`src/rtl/instr_fetch_unit.sv`:
```
// rtl/instr_fetch_unit.sv - PC holder, instruction fetch handshake and next-PC selection
// One instruction in flight: IDLE -> FETCH (wait for ready) -> EXEC (hold while stalled) -> FETCH.
module instr_fetch_unit #(
  parameter logic [31:0] RESET_PC   = 32'h0040_0000,
  parameter logic [5:0]  BEQ_OPCODE = 6'h04,
  parameter logic [5:0]  BNE_OPCODE = 6'h05
) (
  input  logic        i_clk,
  input  logic        i_reset,
  output logic        o_imem_req,
  output logic [31:0] o_imem_addr,
  input  logic        i_imem_ready,
  input  logic [31:0] i_imem_rdata,
  output logic [31:0] o_instr,
  output logic [5:0]  o_op,
  output logic        o_instr_valid,
  output logic [31:0] o_pc,
  output logic [31:0] o_pc_plus4,
  input  logic        i_jump,
  input  logic        i_branch,
  input  logic        i_alu_zero,
  input  logic        i_stall,
  output logic [31:0] o_retired_count
);

  typedef enum logic [1:0] {
    S_IDLE  = 2'd0,
    S_FETCH = 2'd1,
    S_EXEC  = 2'd2
  } state_t;

  state_t      r_state;
  logic [31:0] r_pc;
  logic [31:0] r_instr;
  logic        r_req;
  logic        r_valid;
  logic [31:0] r_retired;

  logic [31:0] w_pc_plus4;
  logic [31:0] w_branch_off;
  logic [31:0] w_next_pc;
  logic [5:0]  w_op;
  logic        w_taken;

  assign w_pc_plus4   = r_pc + 32'd4;
  assign w_op         = r_instr[31:26];
  assign w_branch_off = {{14{r_instr[15]}}, r_instr[15:0], 2'b00};

  // Branch is shared between BEQ and BNE; any other opcode with branch=1 falls through.
  always_comb begin
    w_taken   = 1'b0;
    w_next_pc = w_pc_plus4;
    if ((w_op == BEQ_OPCODE) && i_alu_zero)
      w_taken = 1'b1;
    if ((w_op == BNE_OPCODE) && !i_alu_zero)
      w_taken = 1'b1;
    if (i_jump)
      w_next_pc = {w_pc_plus4[31:28], r_instr[25:0], 2'b00};
    else if (i_branch && w_taken)
      w_next_pc = w_pc_plus4 + w_branch_off;
  end

  always_ff @(posedge i_clk or negedge i_reset) begin
    if (!i_reset) begin
      r_state   <= S_IDLE;
      r_pc      <= RESET_PC;
      r_instr   <= 32'd0;
      r_req     <= 1'b0;
      r_valid   <= 1'b0;
      r_retired <= 32'd0;
    end else begin
      case (r_state)
        S_IDLE: begin
          r_state <= S_FETCH;
          r_req   <= 1'b1;
        end
        S_FETCH: begin
          if (i_imem_ready) begin
            r_instr <= i_imem_rdata;
            r_req   <= 1'b0;
            r_valid <= 1'b1;
            r_state <= S_EXEC;
          end
        end
        S_EXEC: begin
          if (!i_stall) begin
            r_pc      <= w_next_pc;
            r_retired <= r_retired + 32'd1;
            r_valid   <= 1'b0;
            r_req     <= 1'b1;
            r_state   <= S_FETCH;
          end
        end
        default: begin
          r_state <= S_IDLE;
          r_req   <= 1'b0;
          r_valid <= 1'b0;
        end
      endcase
    end
  end

  assign o_imem_req      = r_req;
  assign o_imem_addr     = r_pc;
  assign o_instr         = r_instr;
  assign o_op            = w_op;
  assign o_instr_valid   = r_valid;
  assign o_pc            = r_pc;
  assign o_pc_plus4      = w_pc_plus4;
  assign o_retired_count = r_retired;

endmodule

```
`config.mk`:
```
export PLATFORM = ihp-sg13g2
export DESIGN_NAME = instr_fetch_unit
export DESIGN_NICKNAME = d
export VERILOG_FILES = /design/src/rtl/instr_fetch_unit.sv
export SDC_FILE = /design/constraint.sdc
export NUM_CORES = 1
export LEC_CHECK = 0
export BUFFER_PORTS_ARGS = -buffer_cell sg13g2_buf_1
export CORE_MARGIN = 24
export CORE_UTILIZATION = 51
export CTS_CLUSTER_DIAMETER = 60
export DETAILED_ROUTE_END_ITERATION = 8
export PLACE_DENSITY = 0.89
export SLEW_MARGIN = 15
export SYNTH_ARGS = -nofsm -noshare
export SYNTH_HDL_FRONTEND = slang
export SYNTH_SLANG_ARGS = --single-unit
export TNS_END_PERCENT = 10
```
`constraint.sdc`:
```
create_clock -name i_clk -period 2.3 [get_ports i_clk]
set_input_delay 0.115 -clock i_clk [delete_from_list [all_inputs] [get_ports i_clk]]
set_output_delay 0.115 -clock i_clk [all_outputs]
set_load 0.01 [all_outputs]
```
==> impl_metrics.py, run 1 <==
metrics = {
    "run_status": {
        "outcome": "finished, violations left",
        "violations": "max-fanout violations, negative setup slack",
    },
    "yosys": {
        "yosys.area_share.simple_pct": 25.1,
        "ys_ff_latch": 97,
        "netlist_area_sq_mm": 0.0141,
        "ys_types": 36,
        "synth_compound_area_share_pct": 14.7,
        "synth_area_leaders": "dfrbpq_1 (34%), mux2_1 (7.7%), o21ai_1 (6.1%), buf_1 (5.9%), xnor2_1 (5.9%)",
        "yosys_warnings": 1,
        "synth_mux_area_share_pct": 7.98,
        "syn_inst": 1028,
        "synth_comb_area_leader": "simple AND/OR/NAND/NOR gates",
        "seq_area_frac_synth_pct": 33.7,
        "synth_xor_area_share_pct": 8.02,
        "synth.top_cell.area_share_pct": 33.7,
        "synth.avg_cell_area_sq_um": 13.7,
        "yosys.area.top_type": "dfrbpq_1",
    },
    "floorplan": {
        "tapCellCount": 0,
        "die_w_microns": 214,
        "core_sq_mm": 0.0270,
        "boundaryPins": 207,
        "row_count": 43,
        "die_y_microns": 214,
        "start_util_pct": 52.3,
        "die_area_sq_mm": 0.0460,
    },
    "drt": {
        "wl_per_cell_microns": 28.9,
        "dr_wl_metal4_microns": 3220,
        "wl_metal2_microns": 18900,
        "viasPerCell": 6.52,
        "postRouteWirelength_microns": 38800,
        "antenna_left": 0,
        "drc_errors": 0,
        "vias": 8755,
        "drt_iter0_markers": 828,
        "firstDrtPassIters": 5,
        "dr_wl_metal3_microns": 16600,
    },
    "timing": {
        "maxSlewHeadroom_pct": 83.9,
        "finalSetupViolCount": 1,
        "hold_viol_final": 0,
        "clock.fmax_mhz": 426,
        "worst_pin_slew_ps": 404,
        "fin_tns_setup_ps": -49.6,
        "drv_fanout": 1,
        "rsz0062_at_grt": "true",
        "clock_skew_ps": 15.5,
        "worst_slack_ps": -49.6,
        "slew_viol_final": 0,
        "period_share_pct": 102,
        "period_minus_slack_ps": 2350,
    },
    "setup_path": {
        "critPathArrivalTime_ps": 2530,
        "slowest_delay_ps": 210,
        "critPathLaunchType": "flip-flop",
        "crit_path_end_kind": "flip-flop",
        "cp_num_buf_inv": 6,
        "cp.required_ps": 2480,
        "crit_type": "reg -> reg",
        "crit_chain": "nand4_1, buf_4, buf_1, nor3_2, buf_2, and3_2, o21ai_1, a221oi_1, or3_1, buf_1, buf_1, a21oi_2, o21ai_1, buf_2, nand2_1, xnor2_1, o21ai_1",
        "crit_fanout": 8,
        "cp_top_family": "buffers and inverters",
        "critPathSlowestCell": "dfrbpq_2",
    },
    "clock_network": {
        "cts_tree": "done",
        "cts_root_buf": "buf_8",
        "cts_sinks": 97,
        "numCtsBuffers": 17,
        "h-tree-depth": 4,
        "clk_pin_slew_ps": 30,
        "clk_latency_ps": 310,
        "clk_path_buf_depth": 2,
    },
    "placed_design": {
        "io_buffers": 200,
        "gp_congestion": 0.589,
        "dp_hpwl_microns": 29800,
    },
    "final_layout": {
        "drive_above_1_share_pct": 5.89,
        "n_fill_cell": 1338,
        "antenna_cells": 0,
        "area_growth_syn_to_layout_pct": 23.1,
        "finalNetCount": 1368,
    },
    "power_and_ir_drop": {
        "combPwrFrac_pct": 47.8,
        "switchingPower_mw": 3.71,
        "power_mw": 9.72,
        "seq_power_share_pct": 35.4,
        "p_leak_nw": 717,
        "intPower_mw": 6.01,
        "p_per_area_mw_per_mm2": 559,
        "p_clk_share_pct": 16.8,
        "swShare_pct": 38.1,
        "max-vdd-ir-drop_v": 0.0229,
    },
    "global_routing": {
        "antenna_found_initial": 0,
        "grt_overflow_total": 0,
        "grt_max_degree": 17,
        "grt_pass1_wl_microns": 57100,
        "grt_usage_pct": 10.7,
        "grt_pass1_vias": 8265,
    },
    "min_path": {
        "min_path_type": "in -> reg",
    },
    "job": {
        "cap_viol_max_count": 0,
    },
}
-- kinds of logic (layout without fill, tap and decap cells) --
logic type,count (synthesis),after routing
other,1,6
muxes,61,61
DFF,97,97
AOI/OAI and AO/OA,203,203
buffers and inverters,196,505
and+or+nand+nor,392,392
xor gates and xnor gates,78,78
-- sequential cells by signal (all words and copies together), names as in the netlist --
signal / flops
o_retired_count: 32
o_instr: 32
r_state: 1
o_imem_addr: 30
o_instr_valid: 1
o_imem_req: 1
-- worst paths after layout --
| kind | from | slack (ps) | endpoint | depth (start not counted) |
|---|---|---|---|---|
| worst min-delay path | i_imem_rdata[6] | 10 | o_instr[6] | 2 |
| worst max-delay path | o_imem_addr[2] | -50 | o_imem_addr[28] | 17 |
| worst max register to register | o_imem_addr[2] | -50 | o_imem_addr[28] | 17 |
| worst min register to register | o_retired_count[31] | 280 | o_retired_count[31] | 1 |
| max in group asynchronous | i_reset | 1440 | o_instr[3] | 4 |
| min in group asynchronous | i_reset | 150 | o_imem_addr[30] | 1 |
-- cell type report --
class                   count  area, sq um  share of cell area [%]
repair buffers            417         3450                    19.8
inverters                  56          310                    1.79
tie cells                   6         43.5                   0.251
flip-flops and latches     97         4760                    27.4
clock buffers              17          749                    4.31
multi-input cells         734         7980                    45.9
clock inverters            15         81.6                   0.470
-- layout by cell type (no fill, tap or decap), types with 30 or more instances in the layout --
| cell type | n |
|---|---|
| xnor2_1 | 57 |
| nor3_1 | 30 |
| o21ai_1 | 95 |
| buf_1 | 358 |
| nand2_1 | 95 |
| mux2_1 | 60 |
| dlygate4sd3_1 | 31 |
| a21oi_1 | 36 |
| nand3_1 | 53 |
| nor2_1 | 77 |
| inv_1 | 70 |
| dfrbpq_1 | 93 |
-- power by group through the flow --
stage | Sequential [mW] | Clock, mW | Combinational, mW
global placement | 3.42 | 0 | 4.15
global route | 3.50 | 1.72 | 5.07
floorplan | 3.35 | 0 | 3.08
finish | 3.44 | 1.63 | 4.64
CTS | 3.43 | 1.64 | 4.39
detailed placement | 3.44 | 0 | 4.29
-- metrics by stage --
step / cell area, sq um / hold WS, ps / instances / setup WS (ps) / utilization [%]
finish: 17400 / 14.7 / 1342 / -49.6 / 64.4
floorplan: 14200 / 212 / 1033 / 31.8 / -
global placement: 15600 / 268 / 1248 / -54.7 / 57.7
global route: 17400 / 18.7 / 1342 / -144 / 64.4
CTS: 16900 / 0.0680 / 1314 / 1.84 / 62.7
detailed placement: 15600 / 275 / 1248 / -201 / 57.7
-- layer usage --
| layer | share of wire [%] | vias up | global-route usage [%] |
|---|---|---|---|
| Metal1 | - | 4197 | - |
| Metal2 | 49 | 4036 | 26.8 |
| Metal3 | 43 | 506 | 16.4 |
| Metal4 | 8.3 | 16 | 0.988 |
| Metal5 | 0.22 | - | 0.0153 |
-- timing repair --
item | 4_1_cts | 5_1_grt
hold endpoints to repair | 26 | 5
setup buffers | 8 | 23
cloned | 0 | 0
resized for setup | 5 | 47
pin swaps | 7 | 45
hold buffers | 26 | 5
setup endpoints to repair | 13 | 31
-- cells in the mapped netlist --
cell / instances
a21o_1: 19
a21oi_1: 40
a21oi_2: 1
a221oi_1: 21
a22oi_1: 27
and2_1: 17
and3_1: 17
and4_1: 9
buf_1: 115
buf_2: 15
buf_4: 4
buf_8: 6
dfrbpq_1: 97
inv_1: 55
inv_4: 1
mux2_1: 60
mux4_1: 1
nand2_1: 95
nand2b_1: 8
nand3_1: 53
nand3b_1: 6
nand4_1: 28
nor2_1: 81
nor2_2: 3
nor2b_1: 3
nor3_1: 30
nor3_2: 1
nor4_1: 12
nor4_2: 2
o21ai_1: 95
or2_1: 14
or3_1: 6
or4_1: 7
tielo: 1
xnor2_1: 57
xor2_1: 21
No activity file was read; power rests on OpenSTA's default activity.
==> run 2: changes to the inputs <==
Settings changed: RECOVER_POWER set to 25.
==> run 2 against run 1 <==
Effect of this change: the flow still finishes with violations (max-fanout violations, negative setup slack); sequential share of layout area about the same; wire length up 0.16%; core utilization about the same; non-clock buffer count unchanged; die area unchanged; cell count unchanged; first-iteration DRC count up 0.12%.
==> impl_metrics.py, run 2 (synthesis results as in run 1) <==
metrics = {
    "floorplan": {
        "die_area_sq_mm": 0.0460,
        "start_util_pct": 52.3,
        "core_sq_mm": 0.0270,
        "row_count": 43,
        "die_w_microns": 214,
        "boundaryPins": 207,
        "die_y_microns": 214,
        "tapCellCount": 0,
    },
    "setup_path": {
        "crit_path_end_kind": "flip-flop",
        "timing.rr.end": "o_imem_addr[28]",
        "crit_type": "reg -> reg",
        "cp.required_ps": 2480,
        "rr_startpoint": "o_imem_addr[2]",
        "cp_top_family": "buffers and inverters",
        "critPathSlowestCell": "dfrbpq_2",
        "rr_worst_depth": 17,
        "slowest_delay_ps": 210,
        "critPathArrivalTime_ps": 2540,
        "crit_fanout": 8,
        "r2r_setup_slack_ps": -60,
        "crit_chain": "nand4_1, buf_4, buf_1, nor3_2, buf_2, and3_2, o21ai_1, a221oi_1, or3_1, buf_1, buf_1, a21oi_2, o21ai_1, buf_2, nand2_1, xnor2_1, o21ai_1",
        "critPathLaunchType": "flip-flop",
        "cp_num_buf_inv": 6,
    },
    "placed_design": {
        "dp.cells": 1248,
        "gp_congestion": 0.589,
        "dp_hpwl_microns": 29800,
        "io_buffers": 200,
        "dp_slack_ps": -201,
    },
    "clock_network": {
        "clk_latency_ps": 310,
        "cts_tree": "done",
        "numCtsBuffers": 17,
        "cts_root_buf": "buf_8",
        "cts_sinks": 97,
        "h-tree-depth": 4,
        "clk_path_buf_depth": 2,
        "clk_pin_slew_ps": 30,
    },
    "power_and_ir_drop": {
        "p_per_area_mw_per_mm2": 559,
        "seq_power_share_pct": 35.4,
        "p_clk_share_pct": 16.8,
        "intPower_mw": 6.01,
        "swShare_pct": 38.1,
        "max-vdd-ir-drop_v": 0.0229,
        "switchingPower_mw": 3.71,
        "combPwrFrac_pct": 47.8,
        "p_leak_nw": 717,
        "power_mw": 9.72,
    },
    "timing": {
        "period_share_pct": 102,
        "clock_skew_ps": 15.5,
        "worst_slack_ps": -56.7,
        "rsz0062_at_grt": "true",
        "worst_pin_slew_ps": 369,
        "hold_viol_final": 0,
        "drv_fanout": 1,
        "slew_viol_final": 0,
        "clock.fmax_mhz": 424,
        "fin_tns_setup_ps": -64.6,
        "finalSetupViolCount": 2,
        "holdWs_ps": 14.4,
        "period_minus_slack_ps": 2360,
        "maxSlewHeadroom_pct": 85.3,
    },
    "global_routing": {
        "grt_pass1_vias": 8265,
        "antenna_found_initial": 0,
        "grt_usage_pct": 10.7,
        "grt_overflow_total": 0,
        "grt_max_degree": 17,
        "grt_pass1_wl_microns": 57100,
    },
    "min_path": {
        "hold_end": "o_instr[6]",
        "holdPathStages": 2,
        "min_path_type": "in -> reg",
        "min_from": "i_imem_rdata[6]",
    },
    "final_layout": {
        "antenna_cells": 0,
        "final_common_cell": "buf_1",
        "finalNetCount": 1368,
        "n_fill_cell": 1339,
        "final_cell_mix": "buf_1 (359), nand2_1 (95), o21ai_1 (95), dfrbpq_1 (93), nor2_1 (77)",
        "stdcell_count": 1342,
        "area_growth_syn_to_layout_pct": 23.0,
        "drive_above_1_share_pct": 5.81,
    },
    "drt": {
        "drt_iter0_markers": 829,
        "wl_per_cell_microns": 29.0,
        "firstDrtPassIters": 5,
        "dr_wl_metal3_microns": 16600,
        "drc_errors": 0,
        "antenna_left": 0,
        "vias": 8779,
        "postRouteWirelength_microns": 38900,
        "wl_metal2_microns": 18900,
        "dr_wl_metal4_microns": 3240,
        "viasPerCell": 6.54,
    },
    "run_status": {
        "violations": "max-fanout violations, negative setup slack",
        "outcome": "finished, violations left",
    },
    "job": {
        "cap_viol_max_count": 0,
    },
}
run 2: cell type report:
class / instances / area (sq um) / share of cell area, %
tie cells: 6 / 43.5 / 0.251
inverters: 56 / 310 / 1.79
clock buffers: 17 / 749 / 4.31
clock inverters: 15 / 81.6 / 0.470
repair buffers: 417 / 3450 / 19.8
flip-flops and latches: 97 / 4760 / 27.4
multi-input cells: 734 / 7980 / 45.9
run 2: worst max path at each step:
stage,startpoint,end,slack [ps],cells after the start
2_1_floorplan,o_imem_addr[5],o_imem_addr[29],30,16
3_3_place_gp,o_imem_addr[3],o_imem_addr[16],-50,14
3_5_place_dp,o_imem_addr[3],o_imem_addr[16],-200,14
4_1_cts,o_imem_addr[11],o_pc_plus4[30],2,10
5_1_grt,o_imem_addr[11],o_imem_addr[29],-140,14
6_report,o_imem_addr[2],o_imem_addr[28],-60,17
run 2: repair_timing:
action	CTS	global route
setup buffers	8	23
setup endpoints to repair	13	31
hold endpoints to repair	26	5
gates cloned	0	0
hold buffers	26	5
resized for setup	5	47
pin swaps	7	45
run 2: per-layer routing:
| metal | track usage, % | part of all wire, % | up-vias |
|---|---|---|---|
| Metal1 | - | - | 4190 |
| Metal2 | 26.8 | 49 | 4033 |
| Metal3 | 16.4 | 43 | 530 |
| Metal4 | 0.988 | 8.3 | 26 |
| Metal5 | 0.0153 | 0.29 | - |
run 2: per-stage QoR:
| step | cell area, sq um | util, % |
|---|---|---|
| final | 17400 | 64.4 |
| after global placement | 15600 | 57.7 |
| after detailed placement | 15600 | 57.7 |
| after floorplan | 14200 | - |
| after CTS | 16900 | 62.7 |
| after global routing | 17400 | 64.4 |
run 2: power by group through the flow:
stage | Clock [mW] | Combinational [mW] | Sequential [mW]
2_1_floorplan | 0 | 3.08 | 3.35
3_3_place_gp | 0 | 4.15 | 3.42
3_5_place_dp | 0 | 4.29 | 3.44
4_1_cts | 1.64 | 4.39 | 3.43
5_1_grt | 1.72 | 5.07 | 3.50
6_report | 1.63 | 4.64 | 3.44
==> run 3: changes to the inputs <==
==> constraint.sdc (replaced) <==
create_clock -name i_clk -period 2.3 [get_ports i_clk]
set_input_delay 0.115 -clock i_clk [delete_from_list [all_inputs] [get_ports i_clk]]
set_output_delay 0.115 -clock i_clk [all_outputs]
set_load 0.005 [all_outputs]
==> run 3 against run 2 <==
Effect of this change: the flow still finishes with violations (max-fanout violations, negative setup slack); core utilization grew 0.32 points; first-iteration DRC count decreased by 1.9%; combinational power decreased by 3%; flip-flop and latch count stayed put; highest routed layer unchanged; sequential power about the same; critical path type unchanged.
==> impl_metrics.py, run 3 (synthesis results as in run 1) <==
metrics = {
    "global_routing": {
        "grt_pass1_wl_microns": 57100,
        "grt_max_degree": 17,
        "grt_pass1_vias": 8258,
        "antenna_found_initial": 0,
        "grt_overflow_total": 0,
        "grt_usage_pct": 10.7,
    },
    "clock_network": {
        "cts_root_buf": "buf_8",
        "clk_pin_slew_ps": 30,
        "numCtsBuffers": 17,
        "clk_latency_ps": 310,
        "h-tree-depth": 4,
        "cts_sinks": 97,
        "cts_tree": "done",
        "clk_path_buf_depth": 2,
    },
    "placed_design": {
        "gp_congestion": 0.589,
        "io_buffers": 200,
        "dp.cells": 1248,
        "dp_slack_ps": -201,
        "dp_hpwl_microns": 29800,
        "place_area_sq_mm": 0.0156,
    },
    "setup_path": {
        "crit_chain": "nand4_1, buf_4, buf_1, nor3_2, buf_2, and3_2, o21ai_1, a221oi_1, or3_1, buf_1, buf_1, a21oi_2, o21ai_1, buf_2, nand2_1, xnor2_1, o21ai_1",
        "critPathLaunchType": "flip-flop",
        "cp_num_buf_inv": 6,
        "crit_fanout": 8,
        "cp_top_family": "buffers and inverters",
        "critPathSlowestCell": "dfrbpq_2",
        "cp.required_ps": 2480,
        "critPathArrivalTime_ps": 2540,
        "slowest_delay_ps": 210,
        "crit_type": "reg -> reg",
        "crit_path_end_kind": "flip-flop",
    },
    "drt": {
        "viasPerCell": 6.47,
        "antenna_left": 0,
        "firstDrtPassIters": 5,
        "wl_metal2_microns": 18800,
        "drc_errors": 0,
        "drt_iter0_markers": 813,
        "dr_wl_metal4_microns": 3490,
        "wl_per_cell_microns": 28.9,
        "dr_wl_metal3_microns": 16600,
        "vias": 8733,
        "postRouteWirelength_microns": 39000,
    },
    "final_layout": {
        "drive_above_1_share_pct": 5.78,
        "fin_area_sq_mm": 0.0175,
        "area_growth_syn_to_layout_pct": 23.7,
        "final_cell_mix": "buf_1 (366), o21ai_1 (95), nand2_1 (94), dfrbpq_1 (93), nor2_1 (78)",
        "n_fill_cell": 1331,
        "stdcell_count": 1350,
        "final-seq-area_sq_mm": 0.00476,
        "utilization_pct": 64.7,
        "antenna_cells": 0,
        "final_common_cell": "buf_1",
        "multi_input_area_sq_mm": 0.00797,
        "finalNetCount": 1376,
    },
    "timing": {
        "period_share_pct": 103,
        "clock_skew_ps": 20.1,
        "fin_tns_setup_ps": -89.0,
        "rsz0062_at_grt": "true",
        "worst_slack_ps": -61.7,
        "finalSetupViolCount": 3,
        "maxSlewHeadroom_pct": 85.5,
        "slew_viol_final": 0,
        "worst_pin_slew_ps": 364,
        "period_minus_slack_ps": 2360,
        "hold_viol_final": 0,
        "drv_fanout": 1,
        "clock.fmax_mhz": 423,
        "holdWs_ps": 20.0,
    },
    "floorplan": {
        "die_w_microns": 214,
        "start_util_pct": 52.3,
        "boundaryPins": 207,
        "die_y_microns": 214,
        "die_area_sq_mm": 0.0460,
        "core_sq_mm": 0.0270,
        "tapCellCount": 0,
        "row_count": 43,
    },
    "power_and_ir_drop": {
        "p_per_area_mw_per_mm2": 549,
        "max-vdd-ir-drop_v": 0.0302,
        "p_leak_nw": 715,
        "power_mw": 9.59,
    },
    "job": {
        "cap_viol_max_count": 0,
    },
    "min_path": {
        "min_path_type": "in -> reg",
    },
    "run_status": {
        "outcome": "finished, violations left",
        "violations": "max-fanout violations, negative setup slack",
    },
}
-- run 3: layout make-up --
type | count | share of cell area, %
clock inverters | 15 | 0.468
multi-input cells | 734 | 45.6
inverters | 56 | 1.78
tie cells | 6 | 0.249
flip-flops and latches | 97 | 27.3
clock buffers | 17 | 4.29
repair buffers | 425 | 20.3
-- run 3: worst reg2reg max path, delay by kind of cell, from the launching register on --
| kind | cells | stage delay (ps) |
|---|---|---|
| XOR/XNOR | 1 | 120 |
| buffers and inverters | 6 | 680 |
| AND/OR/NAND/NOR | 5 | 650 |
| AO/OA/AOI/OAI | 5 | 610 |
| flip-flops | 1 | 210 |
-- run 3: layer usage --
layer   GRT usage (%)  share of wire, %  vias to the layer above
Metal1              -                 -                     4209
Metal2           26.8                48                     3981
Metal3           16.4                43                      531
Metal4          0.988               9.0                       12
Metal5         0.0153              0.16                        -
-- run 3: final timing paths --
path	start	endpoint	slack, ps	cells past startpoint
max in group asynchronous	i_reset	o_instr[4]	1390	4
hold reg to reg	o_retired_count[31]	o_retired_count[31]	280	1
setup reg to reg	o_imem_addr[2]	o_imem_addr[28]	-60	17
min in group asynchronous	i_reset	o_imem_addr[30]	150	1
setup / recovery	o_imem_addr[2]	o_imem_addr[28]	-60	17
hold / removal	i_imem_rdata[6]	o_instr[6]	20	2
-- run 3: power breakdown --
part | switching (mW) | internal (mW)
Sequential | 0.435 | 3.01
Clock | 0.566 | 1.06
Combinational | 2.55 | 1.97
Total | 3.55 | 6.04
-- run 3: what timing repair did --
item | CTS | global route
setup endpoints to repair | 13 | 31
pin swaps | 6 | 49
hold endpoints to repair | 26 | 5
hold buffers | 26 | 5
gates resized for setup | 6 | 49
setup buffers | 6 | 33
